File: config.mk
export PLATFORM = asap7
export DESIGN_NAME = commit_tracer
export DESIGN_NICKNAME = d
export VERILOG_FILES = /design/src/rtl/cpu_pkg.sv /design/src/rtl/trace_fifo.sv /design/src/rtl/commit_tracer.sv
export SDC_FILE = /design/constraint.sdc
export NUM_CORES = 1
export LEC_CHECK = 0
export ABC_AREA = 1
export BUFFER_PORTS_ARGS = -buffer_cell BUFx3_ASAP7_75t_R
export CELL_PAD_IN_SITES_DETAIL_PLACEMENT = 0
export CELL_PAD_IN_SITES_GLOBAL_PLACEMENT = 2
export CORE_MARGIN = 0.5
export CORE_UTILIZATION = 46
export CORNER = TC
export DETAILED_ROUTE_END_ITERATION = 12
export HOLD_SLACK_MARGIN = 12.0
export PLACE_DENSITY_LB_ADDON = 0.1
export SYNTH_ARGS = -nofsm -noshare
export SYNTH_HDL_FRONTEND = slang
export SYNTH_HIERARCHICAL = 1
export SYNTH_MINIMUM_KEEP_SIZE = 0
export SYNTH_SLANG_ARGS = --single-unit
File: constraint.sdc
# times in ps, capacitances in fF
create_clock -name clk -period 1250 [get_ports clk]
set_clock_uncertainty 20 [all_clocks]
set_input_delay 62.5 -clock clk [delete_from_list [all_inputs] [get_ports clk]]
set_output_delay 62.5 -clock clk [all_outputs]
set_load 5 [all_outputs]
File: src/rtl/cpu_pkg.sv
// Shared CPU observation types: the commit record seen by the tracer and the
// trace record/frame definitions used by commit_tracer.
package cpu_pkg;

    typedef struct packed {
        logic        valid;
        logic [15:0] pc;
        logic [15:0] instr;
        logic        rd_we;
        logic [2:0]  rd_addr;
        logic [15:0] rd_data;
    } commit_t;

    localparam logic [3:0] TRACE_SYNC = 4'hA;

    typedef struct packed {
        logic        ovf;
        logic [6:0]  seq;
        logic        rd_we;
        logic [2:0]  rd_addr;
        logic [15:0] pc;
        logic [15:0] instr;
        logic [15:0] rd_data;
    } trace_rec_t;

    typedef enum logic [2:0] {IDLE, HDR, PC, INSTR, DATA} trace_state_t;

    function automatic logic [15:0] trace_header(input trace_rec_t rec);
        return {TRACE_SYNC, rec.ovf, rec.rd_we, rec.rd_addr, rec.seq};
    endfunction

endpackage

File: src/rtl/trace_fifo.sv
// Synchronous first-word-fall-through FIFO; read data is the head entry
// whenever the FIFO is not empty. Push while full / pop while empty are ignored.
module trace_fifo #(
    parameter int unsigned WIDTH = 60,
    parameter int unsigned DEPTH = 8,
    localparam int unsigned AW   = $clog2(DEPTH)
) (
    input  logic             i_clk,
    input  logic             i_rst,
    input  logic             i_push,
    input  logic [WIDTH-1:0] i_wdata,
    input  logic             i_pop,
    output logic [WIDTH-1:0] o_rdata,
    output logic             o_full,
    output logic             o_empty,
    output logic [AW:0]      o_level
);

    localparam logic [AW:0] FULL_LVL = (AW+1)'(DEPTH);

    logic [WIDTH-1:0] r_mem [DEPTH];
    logic [AW-1:0]    r_wr_ptr;
    logic [AW-1:0]    r_rd_ptr;
    logic [AW:0]      r_level;
    logic             w_wr;
    logic             w_rd;

    assign o_full  = (r_level == FULL_LVL);
    assign o_empty = (r_level == '0);
    assign o_level = r_level;
    assign o_rdata = r_mem[r_rd_ptr];
    assign w_wr    = i_push && !o_full;
    assign w_rd    = i_pop && !o_empty;

    always_ff @(posedge i_clk) begin
        if (w_wr) begin
            r_mem[r_wr_ptr] <= i_wdata;
        end
    end

    always_ff @(posedge i_clk) begin
        if (i_rst) begin
            r_wr_ptr <= '0;
            r_rd_ptr <= '0;
            r_level  <= '0;
        end else begin
            if (w_wr) r_wr_ptr <= r_wr_ptr + 1'b1;
            if (w_rd) r_rd_ptr <= r_rd_ptr + 1'b1;
            case ({w_wr, w_rd})
                2'b10:   r_level <= r_level + 1'b1;
                2'b01:   r_level <= r_level - 1'b1;
                default: r_level <= r_level;
            endcase
        end
    end

endmodule

File: src/rtl/commit_tracer.sv
// Captures CPU commit records into a FIFO and serializes each as a 4-word
// 16-bit frame (header, pc, instr, rd_data) on a valid/ready stream.
module commit_tracer
    import cpu_pkg::*;
#(
    parameter int unsigned DEPTH = 8,
    parameter int unsigned CNT_W = 8,
    localparam int unsigned LW   = $clog2(DEPTH) + 1
) (
    input  logic             clk,
    input  logic             rst,
    input  commit_t          commit,
    input  logic             trace_en,
    output logic             out_valid,
    output logic [15:0]      out_data,
    input  logic             out_ready,
    output logic [CNT_W-1:0] drop_cnt,
    output logic [LW-1:0]    fifo_level
);

    trace_state_t     r_state;
    trace_state_t     w_next;
    trace_rec_t       r_hold;
    trace_rec_t       w_rec;
    trace_rec_t       w_rdata;
    logic [6:0]       r_seq;
    logic             r_ovf_pending;
    logic [CNT_W-1:0] r_drop_cnt;
    logic             w_obs;
    logic             w_push;
    logic             w_drop;
    logic             w_pop;
    logic             w_adv;
    logic             w_full;
    logic             w_empty;

    assign w_obs  = commit.valid && trace_en;
    assign w_push = w_obs && !w_full;
    assign w_drop = w_obs && w_full;
    assign w_adv  = out_valid && out_ready;
    assign w_pop  = ((r_state == IDLE) || ((r_state == DATA) && w_adv)) && !w_empty;

    assign out_valid = (r_state != IDLE);
    assign drop_cnt  = r_drop_cnt;

    always_comb begin
        w_rec         = '0;
        w_rec.ovf     = r_ovf_pending;
        w_rec.seq     = r_seq;
        w_rec.rd_we   = commit.rd_we;
        w_rec.rd_addr = commit.rd_addr;
        w_rec.pc      = commit.pc;
        w_rec.instr   = commit.instr;
        w_rec.rd_data = commit.rd_data;
    end

    trace_fifo #(
        .WIDTH ($bits(trace_rec_t)),
        .DEPTH (DEPTH)
    ) u_fifo (
        .i_clk   (clk),
        .i_rst   (rst),
        .i_push  (w_push),
        .i_wdata (w_rec),
        .i_pop   (w_pop),
        .o_rdata (w_rdata),
        .o_full  (w_full),
        .o_empty (w_empty),
        .o_level (fifo_level)
    );

    // A drop always wins over the clear so the next pushed record reports it.
    always_ff @(posedge clk) begin
        if (rst) begin
            r_seq         <= '0;
            r_ovf_pending <= 1'b0;
            r_drop_cnt    <= '0;
        end else begin
            if (w_obs) r_seq <= r_seq + 1'b1;
            if (w_drop) begin
                r_ovf_pending <= 1'b1;
                if (r_drop_cnt != '1) r_drop_cnt <= r_drop_cnt + 1'b1;
            end else if (w_push) begin
                r_ovf_pending <= 1'b0;
            end
        end
    end

    always_comb begin
        w_next = r_state;
        unique case (r_state)
            IDLE:    if (!w_empty) w_next = HDR;
            HDR:     if (w_adv) w_next = PC;
            PC:      if (w_adv) w_next = INSTR;
            INSTR:   if (w_adv) w_next = DATA;
            DATA:    if (w_adv) w_next = w_empty ? IDLE : HDR;
            default: w_next = IDLE;
        endcase
    end

    always_ff @(posedge clk) begin
        if (rst) begin
            r_state <= IDLE;
            r_hold  <= '0;
        end else begin
            r_state <= w_next;
            if (w_pop) r_hold <= w_rdata;
        end
    end

    always_comb begin
        out_data = '0;
        unique case (r_state)
            HDR:     out_data = trace_header(r_hold);
            PC:      out_data = r_hold.pc;
            INSTR:   out_data = r_hold.instr;
            DATA:    out_data = r_hold.rd_data;
            default: out_data = '0;
        endcase
    end

endmodule

Yosys cells after proc, flatten, opt, wreduce, memory -nomap -nowiden
Memories as Yosys holds them, arrays and structs flattened. A register that Yosys moved wholly into a read port is not among the register bits.
Index checks and enable logic that the tools add are counted.
{"block": "totals", "reg_bits": 29, "mem_bits_rw": 480, "inputBits": 57, "wordCells": 58, "memories": 1}
{"block": "op_classes", "addsub": 6, "eq_ne": 13, "mux": 13, "reduce_logical": 18}
{"memory": "u_fifo.r_mem", "depth": 8, "word_bits": 60, "rd": 1, "rd_clocked_by_memory_dff": 1, "write_ports": 1, "line": "trace_fifo.sv:21", "rtl": "logic [WIDTH-1:0] r_mem [DEPTH];"}
{"op": "16-bit case mux with 4 select lines", "count": 1}
{"op": "3-bit two-way mux", "count": 5}
{"op": "3-bit case mux with 5 select lines", "count": 1}
{"op": "2-bit inequality test, second input constant", "count": 5}
{"op": "8-bit by 1-bit adder with 8-bit output, second input constant", "count": 1}
{"op": "1-bit logical AND", "count": 8}
{"op": "8-bit inequality test, second input constant", "count": 1}
{"op": "4-bit case mux with 2 select lines", "count": 1}
{"op": "7-bit by 1-bit adder with 7-bit output, second input constant", "count": 1}
{"op": "3-bit by 1-bit adder with 3-bit output, second input constant", "count": 2}
{"op": "3-bit by 2-bit == test with 1-bit output, second input constant", "count": 2}
{"op": "1-bit two-way mux", "count": 5}
{"op": "5-bit AND reduction", "count": 1}
{"op": "4-bit by 1-bit adder with 4-bit output, second input constant", "count": 1}
{"op": "4-bit == test, second input constant", "count": 1}
{"op": "4-bit zero test", "count": 1}
{"op": "2-bit nonzero test", "count": 2}
{"op": "4-bit by 1-bit subtractor with 4-bit output, second input constant", "count": 1}
{"op": "3-bit by 1-bit == test with 1-bit output, second input constant", "count": 1}
{"op": "3-bit == test, second input constant", "count": 1}
{"op": "3-bit zero test", "count": 1}
{"op": "3-bit nonzero test", "count": 1}
{"op": "2-bit by 1-bit == test with 1-bit output, second input constant", "count": 1}
{"op": "2-bit == test, second input constant", "count": 1}
{"op": "3 further kinds", "count": 4}

Depth between registers and ports, before layout
Gate-level depths: netlist of run 1.
{"block": "depth", "word_depth": 8, "depth_mapped": 14, "depth_no_buf": 12}

Hierarchy
Netlist of run 1, hierarchy kept.
{"module": "trace_fifo", "n_inst": 1, "cells_each": 2391, "area_per_inst_um2": 321.504}
{"module": "commit_tracer", "n_inst": 1, "cells_each": 516, "area_per_inst_um2": 61.819}

Worst setup path before layout of run 1
No wires, ideal clock.
{"block": "synth_path", "path_kind": "register -> register", "startpoint": "register u_fifo.r_level[0], in the netlist u_fifo/o_level[0]", "endpoint": "register u_fifo.r_level[2], in the netlist u_fifo/o_level[2]", "arrival_ps": 373.9, "t_required_ps": 1209.4, "path_slack_ps": 835.5, "stages_incl_launch_ff": 14, "path_buffers": 2, "synth_period_minus_slack_ps": 414.5, "path_cell_list": "DFFHQNx1 -> NAND2x1 -> NOR2x1 -> NOR2x1 -> OA21x2 -> BUFx12f -> BUFx4f -> OAI21x1 -> NOR2x1 -> FAx1 -> XOR2x2 -> AO21x1 -> OA21x2 -> NOR2x1"}
{"block": "synth_between", "elab_chain_len": 6, "word_cells_on_any_way": 14, "cone_classes": "add/sub (2); eq/ne (3); mux (1); reduce/logical (8)"}
{"item": "start: declaration", "line": "trace_fifo.sv:24", "rtl": "logic [AW:0] r_level;"}
{"item": "start signal: assignment", "line": "trace_fifo.sv:50", "rtl": "2'b10: r_level <= r_level + 1'b1;"}
{"item": "start signal: assignment", "line": "trace_fifo.sv:51", "rtl": "2'b01: r_level <= r_level - 1'b1;"}
{"item": "start signal: assignment", "line": "trace_fifo.sv:52", "rtl": "default: r_level <= r_level;"}
{"item": "4-bit zero test (*)", "line": "trace_fifo.sv:29", "rtl": "assign o_empty = (r_level == '0);"}
{"item": "named net w_empty", "line": "commit_tracer.sv:35", "rtl": "logic w_empty;"}
{"item": "1-bit zero test (*)", "line": "commit_tracer.sv:41", "rtl": "assign w_pop = ((r_state == IDLE) || ((r_state == DATA) && w_adv)) && !w_empty;"}
{"item": "1-bit logical AND (*)", "line": "commit_tracer.sv:41"}
{"item": "named net w_pop", "line": "commit_tracer.sv:32", "rtl": "logic w_pop;"}
{"item": "1-bit logical AND (*)", "line": "trace_fifo.sv:33", "rtl": "assign w_rd = i_pop && !o_empty;"}
{"item": "2-bit by 1-bit == test with 1-bit output / 2-bit == test (equally long branches)", "line": "trace_fifo.sv:49", "rtl": "case ({w_wr, w_rd})"}
{"item": "4-bit case mux with 2 select lines / 2-bit nonzero test (equally long branches)"}
Mark *: on every way through the listed nets, which the timed path passes. The rest lies on a longest branch.
A chain may end at the register's enable or synchronous reset.

Worst setup path in the final report of run 1
{"block": "layout_path", "startpoint": "register u_fifo.r_level[2], in the netlist u_fifo/o_level[2]", "endpoint": "memory u_fifo.r_mem[7][41]"}
{"block": "layout_between", "elab_chain_len": 6}
{"item": "4-bit == test", "line": "trace_fifo.sv:28", "rtl": "assign o_full = (r_level == FULL_LVL);"}
{"item": "named net w_full", "line": "commit_tracer.sv:34", "rtl": "logic w_full;"}
{"item": "1-bit zero test", "line": "commit_tracer.sv:38", "rtl": "assign w_push = w_obs && !w_full;"}
{"item": "1-bit logical AND", "line": "commit_tracer.sv:38"}
{"item": "named net w_push", "line": "commit_tracer.sv:30", "rtl": "logic w_push;"}
{"item": "1-bit logical AND", "line": "trace_fifo.sv:32", "rtl": "assign w_wr = i_push && !o_full;"}
{"item": "1-bit two-way mux", "line": "trace_fifo.sv:36", "rtl": "if (w_wr) begin"}
{"item": "1-bit two-way mux (implied by the code)", "line": "trace_fifo.sv:37", "rtl": "r_mem[r_wr_ptr] <= i_wdata;"}
{"item": "end: declaration", "line": "trace_fifo.sv:21"}
The timed path passes the listed nets, and every way through them passes these cells.

==> results of run 1 <==
## power by group through the flow
| stage | combinational, mW | clock (mW) | sequential, mW |
|---|---|---|---|
| global route | 0.754 | 0.455 | 0.868 |
| detailed placement | 0.709 | 0 | 0.881 |
| global placement | 0.706 | 0 | 0.881 |
| finish | 0.717 | 0.435 | 0.862 |
| CTS | 0.719 | 0.439 | 0.863 |
| floorplan | 0.658 | 0 | 0.870 |
## sequential cells by signal, indices dropped and copies added, names as in the netlist, named ones only
name             flops
u_fifo/o_level       4
u_fifo/r_wr_ptr      3
u_fifo/r_mem       480
r_seq                7
u_fifo/r_rd_ptr      3
r_hold              60
r_state              3
drop_cnt             8
r_ovf_pending        1
## cells by family (layout without fill, tap and decap cells)
| kind of cell | Yosys count | in the layout |
|---|---|---|
| compound gates | 1254 | 1254 |
| xor+xnor | 6 | 6 |
| fa+ha+maj | 2 | 2 |
| buf+inv | 377 | 467 |
| flops | 572 | 572 |
| simple gates | 696 | 696 |
## worst min-delay path by stage
stage | start | end | slack (ps) | cells after the start
global placement | drop_cnt[7]$_SDFFE_PP0P_ | drop_cnt[7]$_SDFFE_PP0P_ | 39 | 1
floorplan | r_ovf_pending$_SDFFE_PP0P_ | r_ovf_pending$_SDFFE_PP0P_ | 37 | 1
CTS | commit[17] | u_fifo/r_mem[7][49]$_DFFE_PP_ | 12 | 4
detailed placement | drop_cnt[7]$_SDFFE_PP0P_ | drop_cnt[7]$_SDFFE_PP0P_ | 39 | 1
finish | commit[5] | u_fifo/r_mem[7][5]$_DFFE_PP_ | 17 | 4
global route | commit[42] | u_fifo/r_mem[1][38]$_DFFE_PP_ | 12 | 4
## layer usage
layer	up-vias	wire length [um]	part of all wire (%)	global-route usage, %
M7	-	0	0	0
M6	0	0	0	0
M5	0	117	1.4	1.31
M4	112	464	5.5	1.78
M3	909	4020	47	22.3
M2	14200	3860	46	29.2
M1	9818	-	-	-
## area by class of cell
class	instances	area [sq um]
clock inverter	7	0.846
clock buffer	54	14.0
tap	266	7.76
multi-input combinational	1958	184
inverter	153	6.98
timing repair buffer	253	20.6
sequential	572	167
fill	4273	423
## timing repair
item / CTS / global route
hold buffers: 139 / 4
hold endpoints to repair: 424 / 5
setup endpoints to repair: 0 / 0
resized for setup: 0 / 0
## stage by stage
stage          instance area, sq um  total power [mW]  util (%)  cells
2_1_floorplan                   383              1.53         -   2907
3_3_place_gp                    376              1.59      45.6   3059
3_5_place_dp                    376              1.59      45.6   3059
4_1_cts                         401              2.02      48.7   3259
5_1_grt                         401              2.08      48.7   3263
6_report                        401              2.01      48.7   3263
## critical path, stage by stage (launching register included)
cell	delay (ps)
DFFHQNx1	83
NAND2x2	30
NOR2x1	24
NOR2x1	26
INVx1	15
AOI21x1	36
AND3x4	95
BUFx3	116
NOR2x1	31
AO21x1	28
BUFx2	20
## cell usage after synthesis, types with 6 or more instances
| master | number |
|---|---|
| OR2x2 | 7 |
| DFFHQNx1 | 572 |
| AO21x1 | 669 |
| AND3x1 | 13 |
| NAND3x1 | 6 |
| XOR2x2 | 6 |
| AOI21x1 | 65 |
| INVx1 | 145 |
| NAND2x2 | 9 |
| OR3x1 | 7 |
| BUFx2 | 118 |
| AND2x2 | 32 |
| NOR2x1 | 106 |
| BUFx12f | 31 |
| AO22x1 | 14 |
| OAI21x1 | 13 |
| NAND2x1 | 499 |
| BUFx3 | 34 |
| BUFx6f | 35 |
| OA21x2 | 487 |
==> impl_metrics.csv, run 1 <==
group,metric,value,unit
die,dieArea,892,sq um
pwr,p_leak,384,nW
place,gp_congestion,0.548,
yosys,ys_seq_area_share,43.5,%
yosys,yosys.area_share.xor_xnor,0.251,%
clock_network,cts_setup_buffers,0,
yosys,synthesis.area,383,sq um
routing,drc_errors,0,
routing,post_drt_wl_per_cell,2.59,um
setup_path,critPathCapture,"u_fifo/r_mem[7][41]$_DFFE_PP_",
yosys,syn_nets,2965,
yosys,synth_comb_area_leader,"compound AO/OA/AOI/OAI gates",
setup_path,worstSetupPathType,"reg2reg",
yosys,async_flop_share,0,%
yosys,synth_area_leader_cell,"DFFHQNx1",
pwr,switchingPower,0.643,mW
die,io_pins,86,
global_route,grt_remaining_overflow,0,
routing,drtPass1Iterations,4,
pwr,switching_share,31.9,%
global_route,grt_pass1_vias,22900,
routing,antenna_left,0,
yosys,synth-simple-area-share,16.4,%
die,floorplan.die.width,29.9,um
setup_path,cp.arrival,631,ps
yosys,syn_avg_cell_area,0.132,sq um
clock_network,clkSinkCount,572,
setup_path,path_max_fanout,64,
timing,drv_slew,0,
clock_network,htreeDepth,2,
yosys,synth.area.top_cells,"DFFHQNx1 44%, AO21x1 15%, OA21x2 13%",
routing,dr.first_iter.drc_count,433,
pwr,seqPwrFrac,42.8,%
die,start_util,46.5,%
cells_and_area,drive_gt1_share,29.3,%
min_path,min_path_type,"in2reg",
run_status,outcome,"complete, no violations",
cells_and_area,mostFrequentLayoutCells,"669 x AO21x1, 569 x DFFHQNx1, 499 x NAND2x1",
setup_path,ff2ff_setup_slack,684,ps
cells_and_area,antenna_cells,0,
timing,post-route-min-period,566,ps
yosys,yosysUniqueCellTypes,37,
timing,min_period_over_period,45.2,%
yosys,synth_compound_area_share,31.3,%
yosys,yosysWarnings,33,
setup_path,crit_start,"u_fifo/o_level[2]$_SDFFE_PP0P_",
timing,worst_slew_pin_slew,291,ps
yosys,ys_ff_latch,572,
setup_path,ff2ff_path_depth,10,
yosys,ys.flop_type,"DFFHQNx1",
setup_path,start_kind,"register",
clock_network,cts_buffers,35,
global_route,grt_first_pass_wirelength,12800,um
global_route,track_usage,11.2,%
die,die_h,29.9,um
timing,slew_headroom,9.05,%
job,cap_violations,0,
timing,rsz0062_at_grt,"no",
setup_path,required,1315,ps
setup_path,critPathCaptureType,"register",
routing,routed_wl,8460,um
timing,max_freq,1.77,GHz
pwr,peakVddDrop,0.00284,V
global_route,grt_max_degree,121,
place,dp_slack,716,ps
timing,finalSetupViolCount,0,
cells_and_area,mostFrequentLayoutCell,"AO21x1",
setup_path,reg2reg_from,"u_fifo/o_level[2]$_SDFFE_PP0P_",
setup_path,r2r_end,"u_fifo/r_mem[7][41]$_DFFE_PP_",
yosys,synthCells,2907,
place,hpwl,4770,um
pwr,clkPwrFrac,21.6,%
yosys,synth-adder-area-share,0.0875,%
clock_network,clk_pin_slew,16,ps
place,port_buffers,85,
timing,fin_hold_ws,17.1,ps
yosys,synth_top_area_share,43.5,%
routing,viasPerCell,7.68,
timing,setup_ws,684,ps
routing,vias,25100,
clock_network,clk_latency,93,ps
cells_and_area,area_delta_synth_final,4.66,%
pwr,p_comb_share,35.6,%
timing,hold_viol,0,
pwr,p_int,1.37,mW
clock_network,clock_path_buffers,3,
timing,timing.setup.tns,0,ps
die,rows,106,
pwr,power_density,5020,nW/um^2
die,core-area,824,sq um
clock_network,cts_tree,"built",
cells_and_area,nets,3031,
clock_network,cts_root_buf,"BUFx8",
Note: power is estimated with default switching activity, not from simulation.
==> inputs of run 2 (changes only) <==
CORE_UTILIZATION = 42   (was 46)
clock period = 533 ps   (was 1250 ps; I/O delays follow)
==> impl_metrics.csv, run 2 (same netlist as run 1, synthesis figures left out) <==
group,metric,value,unit
setup_path,cpMostUsedCell,"NOR2x1",
die,dieArea,974,sq um
clock_network,htreeDepth,2,
routing,drc_errors,0,
die,core-area,903,sq um
place,dp_slack,87.9,ps
setup_path,path_max_fanout,28,
cells_and_area,nets,3228,
pwr,p_leak,410,nW
die,die_h,31.2,um
cells_and_area,mostFrequentLayoutCell,"AO21x1",
clock_network,cts_root_buf,"BUFx8",
setup_path,critPathBufInv,3,
setup_path,path_cells,"NAND2x1 > NOR2x1 > NOR2x1 > INVx1 > AOI21x1 > AND3x4 > BUFx6f > NOR2x1 > AO21x1 > BUFx2",
setup_path,cp.arrival,530,ps
pwr,peakVddDrop,0.00769,V
min_path,min_path_type,"in2reg",
global_route,grt_max_degree,241,
cells_and_area,mostFrequentLayoutCells,"669 x AO21x1, 569 x DFFHQNx1, 499 x NAND2x1",
routing,vias,26200,
cells_and_area,largest_reg_flops,480,
clock_network,clk_latency,97,ps
cells_and_area,regMostFlops,"u_fifo/r_mem",
timing,hold_viol,0,
global_route,track_usage,10.8,%
clock_network,cts_tree,"built",
die,io_pins,86,
clock_network,clk_pin_slew,16,ps
job,cap_violations,0,
routing,dr.first_iter.drc_count,452,
timing,setup_ws,67.1,ps
clock_network,cts_buffers,35,
timing,min_period_over_period,87.4,%
global_route,grt_first_pass_wirelength,13300,um
pwr,power_density,11400,nW/um^2
setup_path,start_kind,"register",
timing,post-route-min-period,466,ps
setup_path,cpPeakStageDelay,71,ps
timing,drv_slew,0,
place,port_buffers,85,
timing,rsz0062_at_grt,"no",
cells_and_area,area_delta_synth_final,9.15,%
setup_path,critPathCaptureType,"register",
routing,drtPass1Iterations,4,
die,rows,111,
timing,worst_slew_pin_slew,286,ps
clock_network,cts_setup_buffers,0,
setup_path,crit_family,"simple AND/OR/NAND/NOR gates",
routing,routed_wl,8860,um
timing,finalSetupViolCount,0,
die,start_util,42.4,%
setup_path,required,597,ps
place,hpwl,5200,um
clock_network,clock_path_buffers,3,
cells_and_area,drive_gt1_share,33.7,%
timing,max_freq,2.15,GHz
global_route,grt_remaining_overflow,0,
cells_and_area,antenna_cells,0,
setup_path,worstSetupPathType,"reg2reg",
routing,viasPerCell,7.53,
place,gp_congestion,0.552,
clock_network,clkSinkCount,572,
cells_and_area,final_util,46.3,%
timing,slew_headroom,10.6,%
timing,timing.setup.tns,0,ps
die,floorplan.die.width,31.2,um
run_status,outcome,"complete, no violations",
global_route,grt_pass1_vias,23800,
routing,antenna_left,0,
routing,post_drt_wl_per_cell,2.55,um
setup_path,slowest_stage,"AND3x4",
[run 2: changes by cell type in the layout (fill, tap and decap cells not counted)]
| cell | delta |
|---|---|
| INVx3 | -3 |
| BUFx4f | +3 |
| BUFx2 | +173 |
| BUFx24 | +1 |
| INVx5 | +1 |
| BUFx10 | +9 |
| BUFx6f | +13 |
| BUFx3 | +3 |
| CKINVDCx14 | -1 |
[run 2: final timing paths]
| check | from | end | slack [ps] | depth (start not counted) |
|---|---|---|---|---|
| max | u_fifo/o_level[0]$_SDFFE_PP0P_ | u_fifo/r_mem[7][3]$_DFFE_PP_ | 67 | 10 |
| max reg2reg | u_fifo/o_level[0]$_SDFFE_PP0P_ | u_fifo/r_mem[7][3]$_DFFE_PP_ | 67 | 10 |
| min | commit[1] | u_fifo/r_mem[2][1]$_DFFE_PP_ | 17 | 6 |
| min reg2reg | r_ovf_pending$_SDFFE_PP0P_ | r_ovf_pending$_SDFFE_PP0P_ | 39 | 1 |
[run 2: worst min-delay path, cell delays in order]
cell	delay, ps
BUFx2	15
BUFx2	17
BUFx2	17
BUFx3	16
BUFx2	25
OA21x2	26
[run 2: routing by layer]
layer  part of all wire, %  track usage [%]  wire length, um  up-vias
M2                      47             28.8             4130    14800
M5                     1.3             1.26              117        0
M4                     5.4             1.32              476       98
M6                       0                0                0        0
M7                       0                0                0        -
M1                       -                -                -    10200
M3                      47             21.2             4130     1011
[run 2: timing repair]
action                                 4_1_cts  5_1_grt
hold buffers                               315        0
endpoints found under the hold margin      451        0
resized for setup                            0        0
[run 2: area by class of cell]
class	instances	area [sq um]
Fill cell	4578	485
Multi-Input combinational cell	1958	184
Sequential cell	572	167
Timing Repair Buffer	450	37.6
Clock buffer	59	14.4
Tap cell	278	8.11
Inverter	153	6.98
Clock inverter	4	0.321
[run 2: per-stage QoR]
stage | power, mW | instances | hold WS [ps] | area (sq um)
6_report | 4.77 | 3474 | 16.9 | 418
5_1_grt | 4.92 | 3474 | 13.0 | 418
4_1_cts | 4.79 | 3474 | 12.1 | 418
3_5_place_dp | 3.75 | 3096 | 39.0 | 381
3_3_place_gp | 3.74 | 3096 | 39.0 | 381
2_1_floorplan | 3.58 | 2907 | 3.86 | 383
[run 2: where the power goes]
part | internal [mW] | switching (mW) | total (mW)
logic | 0.862 | 0.865 | 1.73
clock network | 0.561 | 0.460 | 1.02
registers | 1.83 | 0.189 | 2.02
==> inputs of run 3 (changes only) <==
CORE_ASPECT_RATIO = 1.1   (was default)
==> impl_metrics.csv, run 3 (same netlist as run 1, synthesis figures left out) <==
group,metric,value,unit
run_status,outcome,"complete, no violations",
timing,fin_hold_ws,18.9,ps
routing,viasPerCell,7.44,
clock_network,clkSinkCount,572,
setup_path,worstSetupPathType,"reg2reg",
global_route,grt_pass1_vias,23800,
die,die_h,32.7,um
clock_network,cts_root_buf,"BUFx8",
cells_and_area,mostFrequentLayoutCell,"AO21x1",
routing,post_drt_wl_per_cell,2.55,um
clock_network,cts_resized,0,
clock_network,cts_setup_buffers,0,
pwr,clkPwrFrac,21.6,%
clock_network,clk_latency,93,ps
place,port_buffers,85,
pwr,peakVddDrop,0.00663,V
timing,max_freq,2.10,GHz
setup_path,start_kind,"register",
timing,rsz0062_at_grt,"no",
die,start_util,42.2,%
die,io_pins,86,
routing,routed_wl,8870,um
cells_and_area,area_delta_synth_final,9.09,%
pwr,switching_share,31.6,%
min_path,min_path_type,"in2reg",
pwr,p_comb_share,36.0,%
die,rows,117,
clock_network,clock_path_buffers,3,
cells_and_area,final_util,46.1,%
cells_and_area,drive_gt1_share,33.6,%
global_route,m3_usage,21.8,%
setup_path,required,589,ps
routing,dr.first_iter.drc_count,440,
cells_and_area,antenna_cells,0,
global_route,grt_remaining_overflow,0,
global_route,track_usage,10.8,%
clock_network,cts_tree,"built",
timing,finalSetupViolCount,0,
place,hpwl,5040,um
routing,drtPass1Iterations,3,
clock_network,cts_buffers,35,
cells_and_area,mostFrequentLayoutCells,"669 x AO21x1, 569 x DFFHQNx1, 499 x NAND2x1",
cells_and_area,regMostFlops,"u_fifo/r_mem",
cells_and_area,nets,3224,
global_route,grt_max_degree,145,
clock_network,hold_buffers,315,
die,core-area,908,sq um
place,gp_congestion,0.541,
job,cap_violations,0,
timing,min_period_over_period,89.2,%
cells_and_area,largest_reg_flops,480,
timing,drv_slew,0,
pwr,p_int,3.26,mW
routing,vias,25900,
setup_path,path_max_fanout,56,
pwr,switchingPower,1.51,mW
die,dieArea,974,sq um
global_route,gr-usage-m2,28.0,%
pwr,power_density,11400,nW/um^2
timing,worst_slew_pin_slew,221,ps
setup_path,critPathCaptureType,"register",
clock_network,clk_pin_slew,18,ps
global_route,grt-busiest-layer,"M2",
timing,timing.setup.tns,0,ps
pwr,p_leak,408,nW
pwr,seqPwrFrac,42.3,%
timing,post-route-min-period,476,ps
global_route,m4_usage,1.69,%
setup_path,cp.arrival,531,ps
die,floorplan.die.width,29.8,um
timing,slew_headroom,30.9,%
cells_and_area,nFillCells,4645,
timing,hold_viol,0,
routing,antenna_left,0,
clock_network,htreeDepth,2,
global_route,grt_first_pass_wirelength,13400,um
routing,drc_errors,0,
run 3: cell count changes in the layout (fill, tap and decap cells not counted):
cell	before	now
BUFx6f	22	18
INVx3	6	4
INVx5	1	0
BUFx3	104	106
CKINVDCx14	0	1
BUFx24	3	2
run 3: layout make-up:
class	count	area (sq um)	area share, %
flip-flops and latches	572	167	39.9
multi-input cells	1958	184	44.0
clock inverters	2	0.481	0.115
inverters	153	6.98	1.67
clock buffers	60	14.6	3.50
repair buffers	446	36.5	8.73
well taps	293	8.54	2.04
run 3: path summary, 6_finish.rpt:
path,startpoint,to,slack [ps],depth (start not counted)
setup / recovery,u_fifo/o_level[0]$_SDFFE_PP0P_,u_fifo/r_mem[6][48]$_DFFE_PP_,57,9
hold / removal,commit[43],u_fifo/r_mem[5][39]$_DFFE_PP_,19,6
setup reg to reg,u_fifo/o_level[0]$_SDFFE_PP0P_,u_fifo/r_mem[6][48]$_DFFE_PP_,57,9
hold reg to reg,drop_cnt[7]$_SDFFE_PP0P_,drop_cnt[7]$_SDFFE_PP0P_,39,1
run 3: routing by layer:
metal	part of all wire (%)	vias up	routed length, um
M7	0	-	0
M6	0	0	0
M5	1.2	0	102
M4	5.9	100	526
M3	48	1002	4250
M2	45	14600	3990
M1	-	10200	-
run 3: critical path, stage by stage (launching register included):
cell and delay (ps):
DFFHQNx1 70, NAND2x1 38, NOR2x1 31, NOR2x1 26
OAI21x1 38, NOR2x2 33, NAND2x2 38, BUFx10 45
NAND2x1 34, OA21x2 26
run 3: power by group through the flow:
stage	logic (mW)	registers [mW]	clock network, mW
floorplan	1.54	2.04	0
global placement	1.67	2.06	0
detailed placement	1.68	2.06	0
CTS	1.72	2.02	1.04
global route	1.81	2.03	1.08
finish	1.72	2.02	1.03
run 3: through the flow:
step	power (mW)	worst slack (ps)	instance area, sq um	std cells
after floorplan	3.58	119	383	2907
after global placement	3.74	96.3	380	3106
after detailed placement	3.74	92.5	380	3106
after CTS	4.79	81.9	418	3483
after global routing	4.92	50.5	418	3484
final	4.77	57.4	418	3484
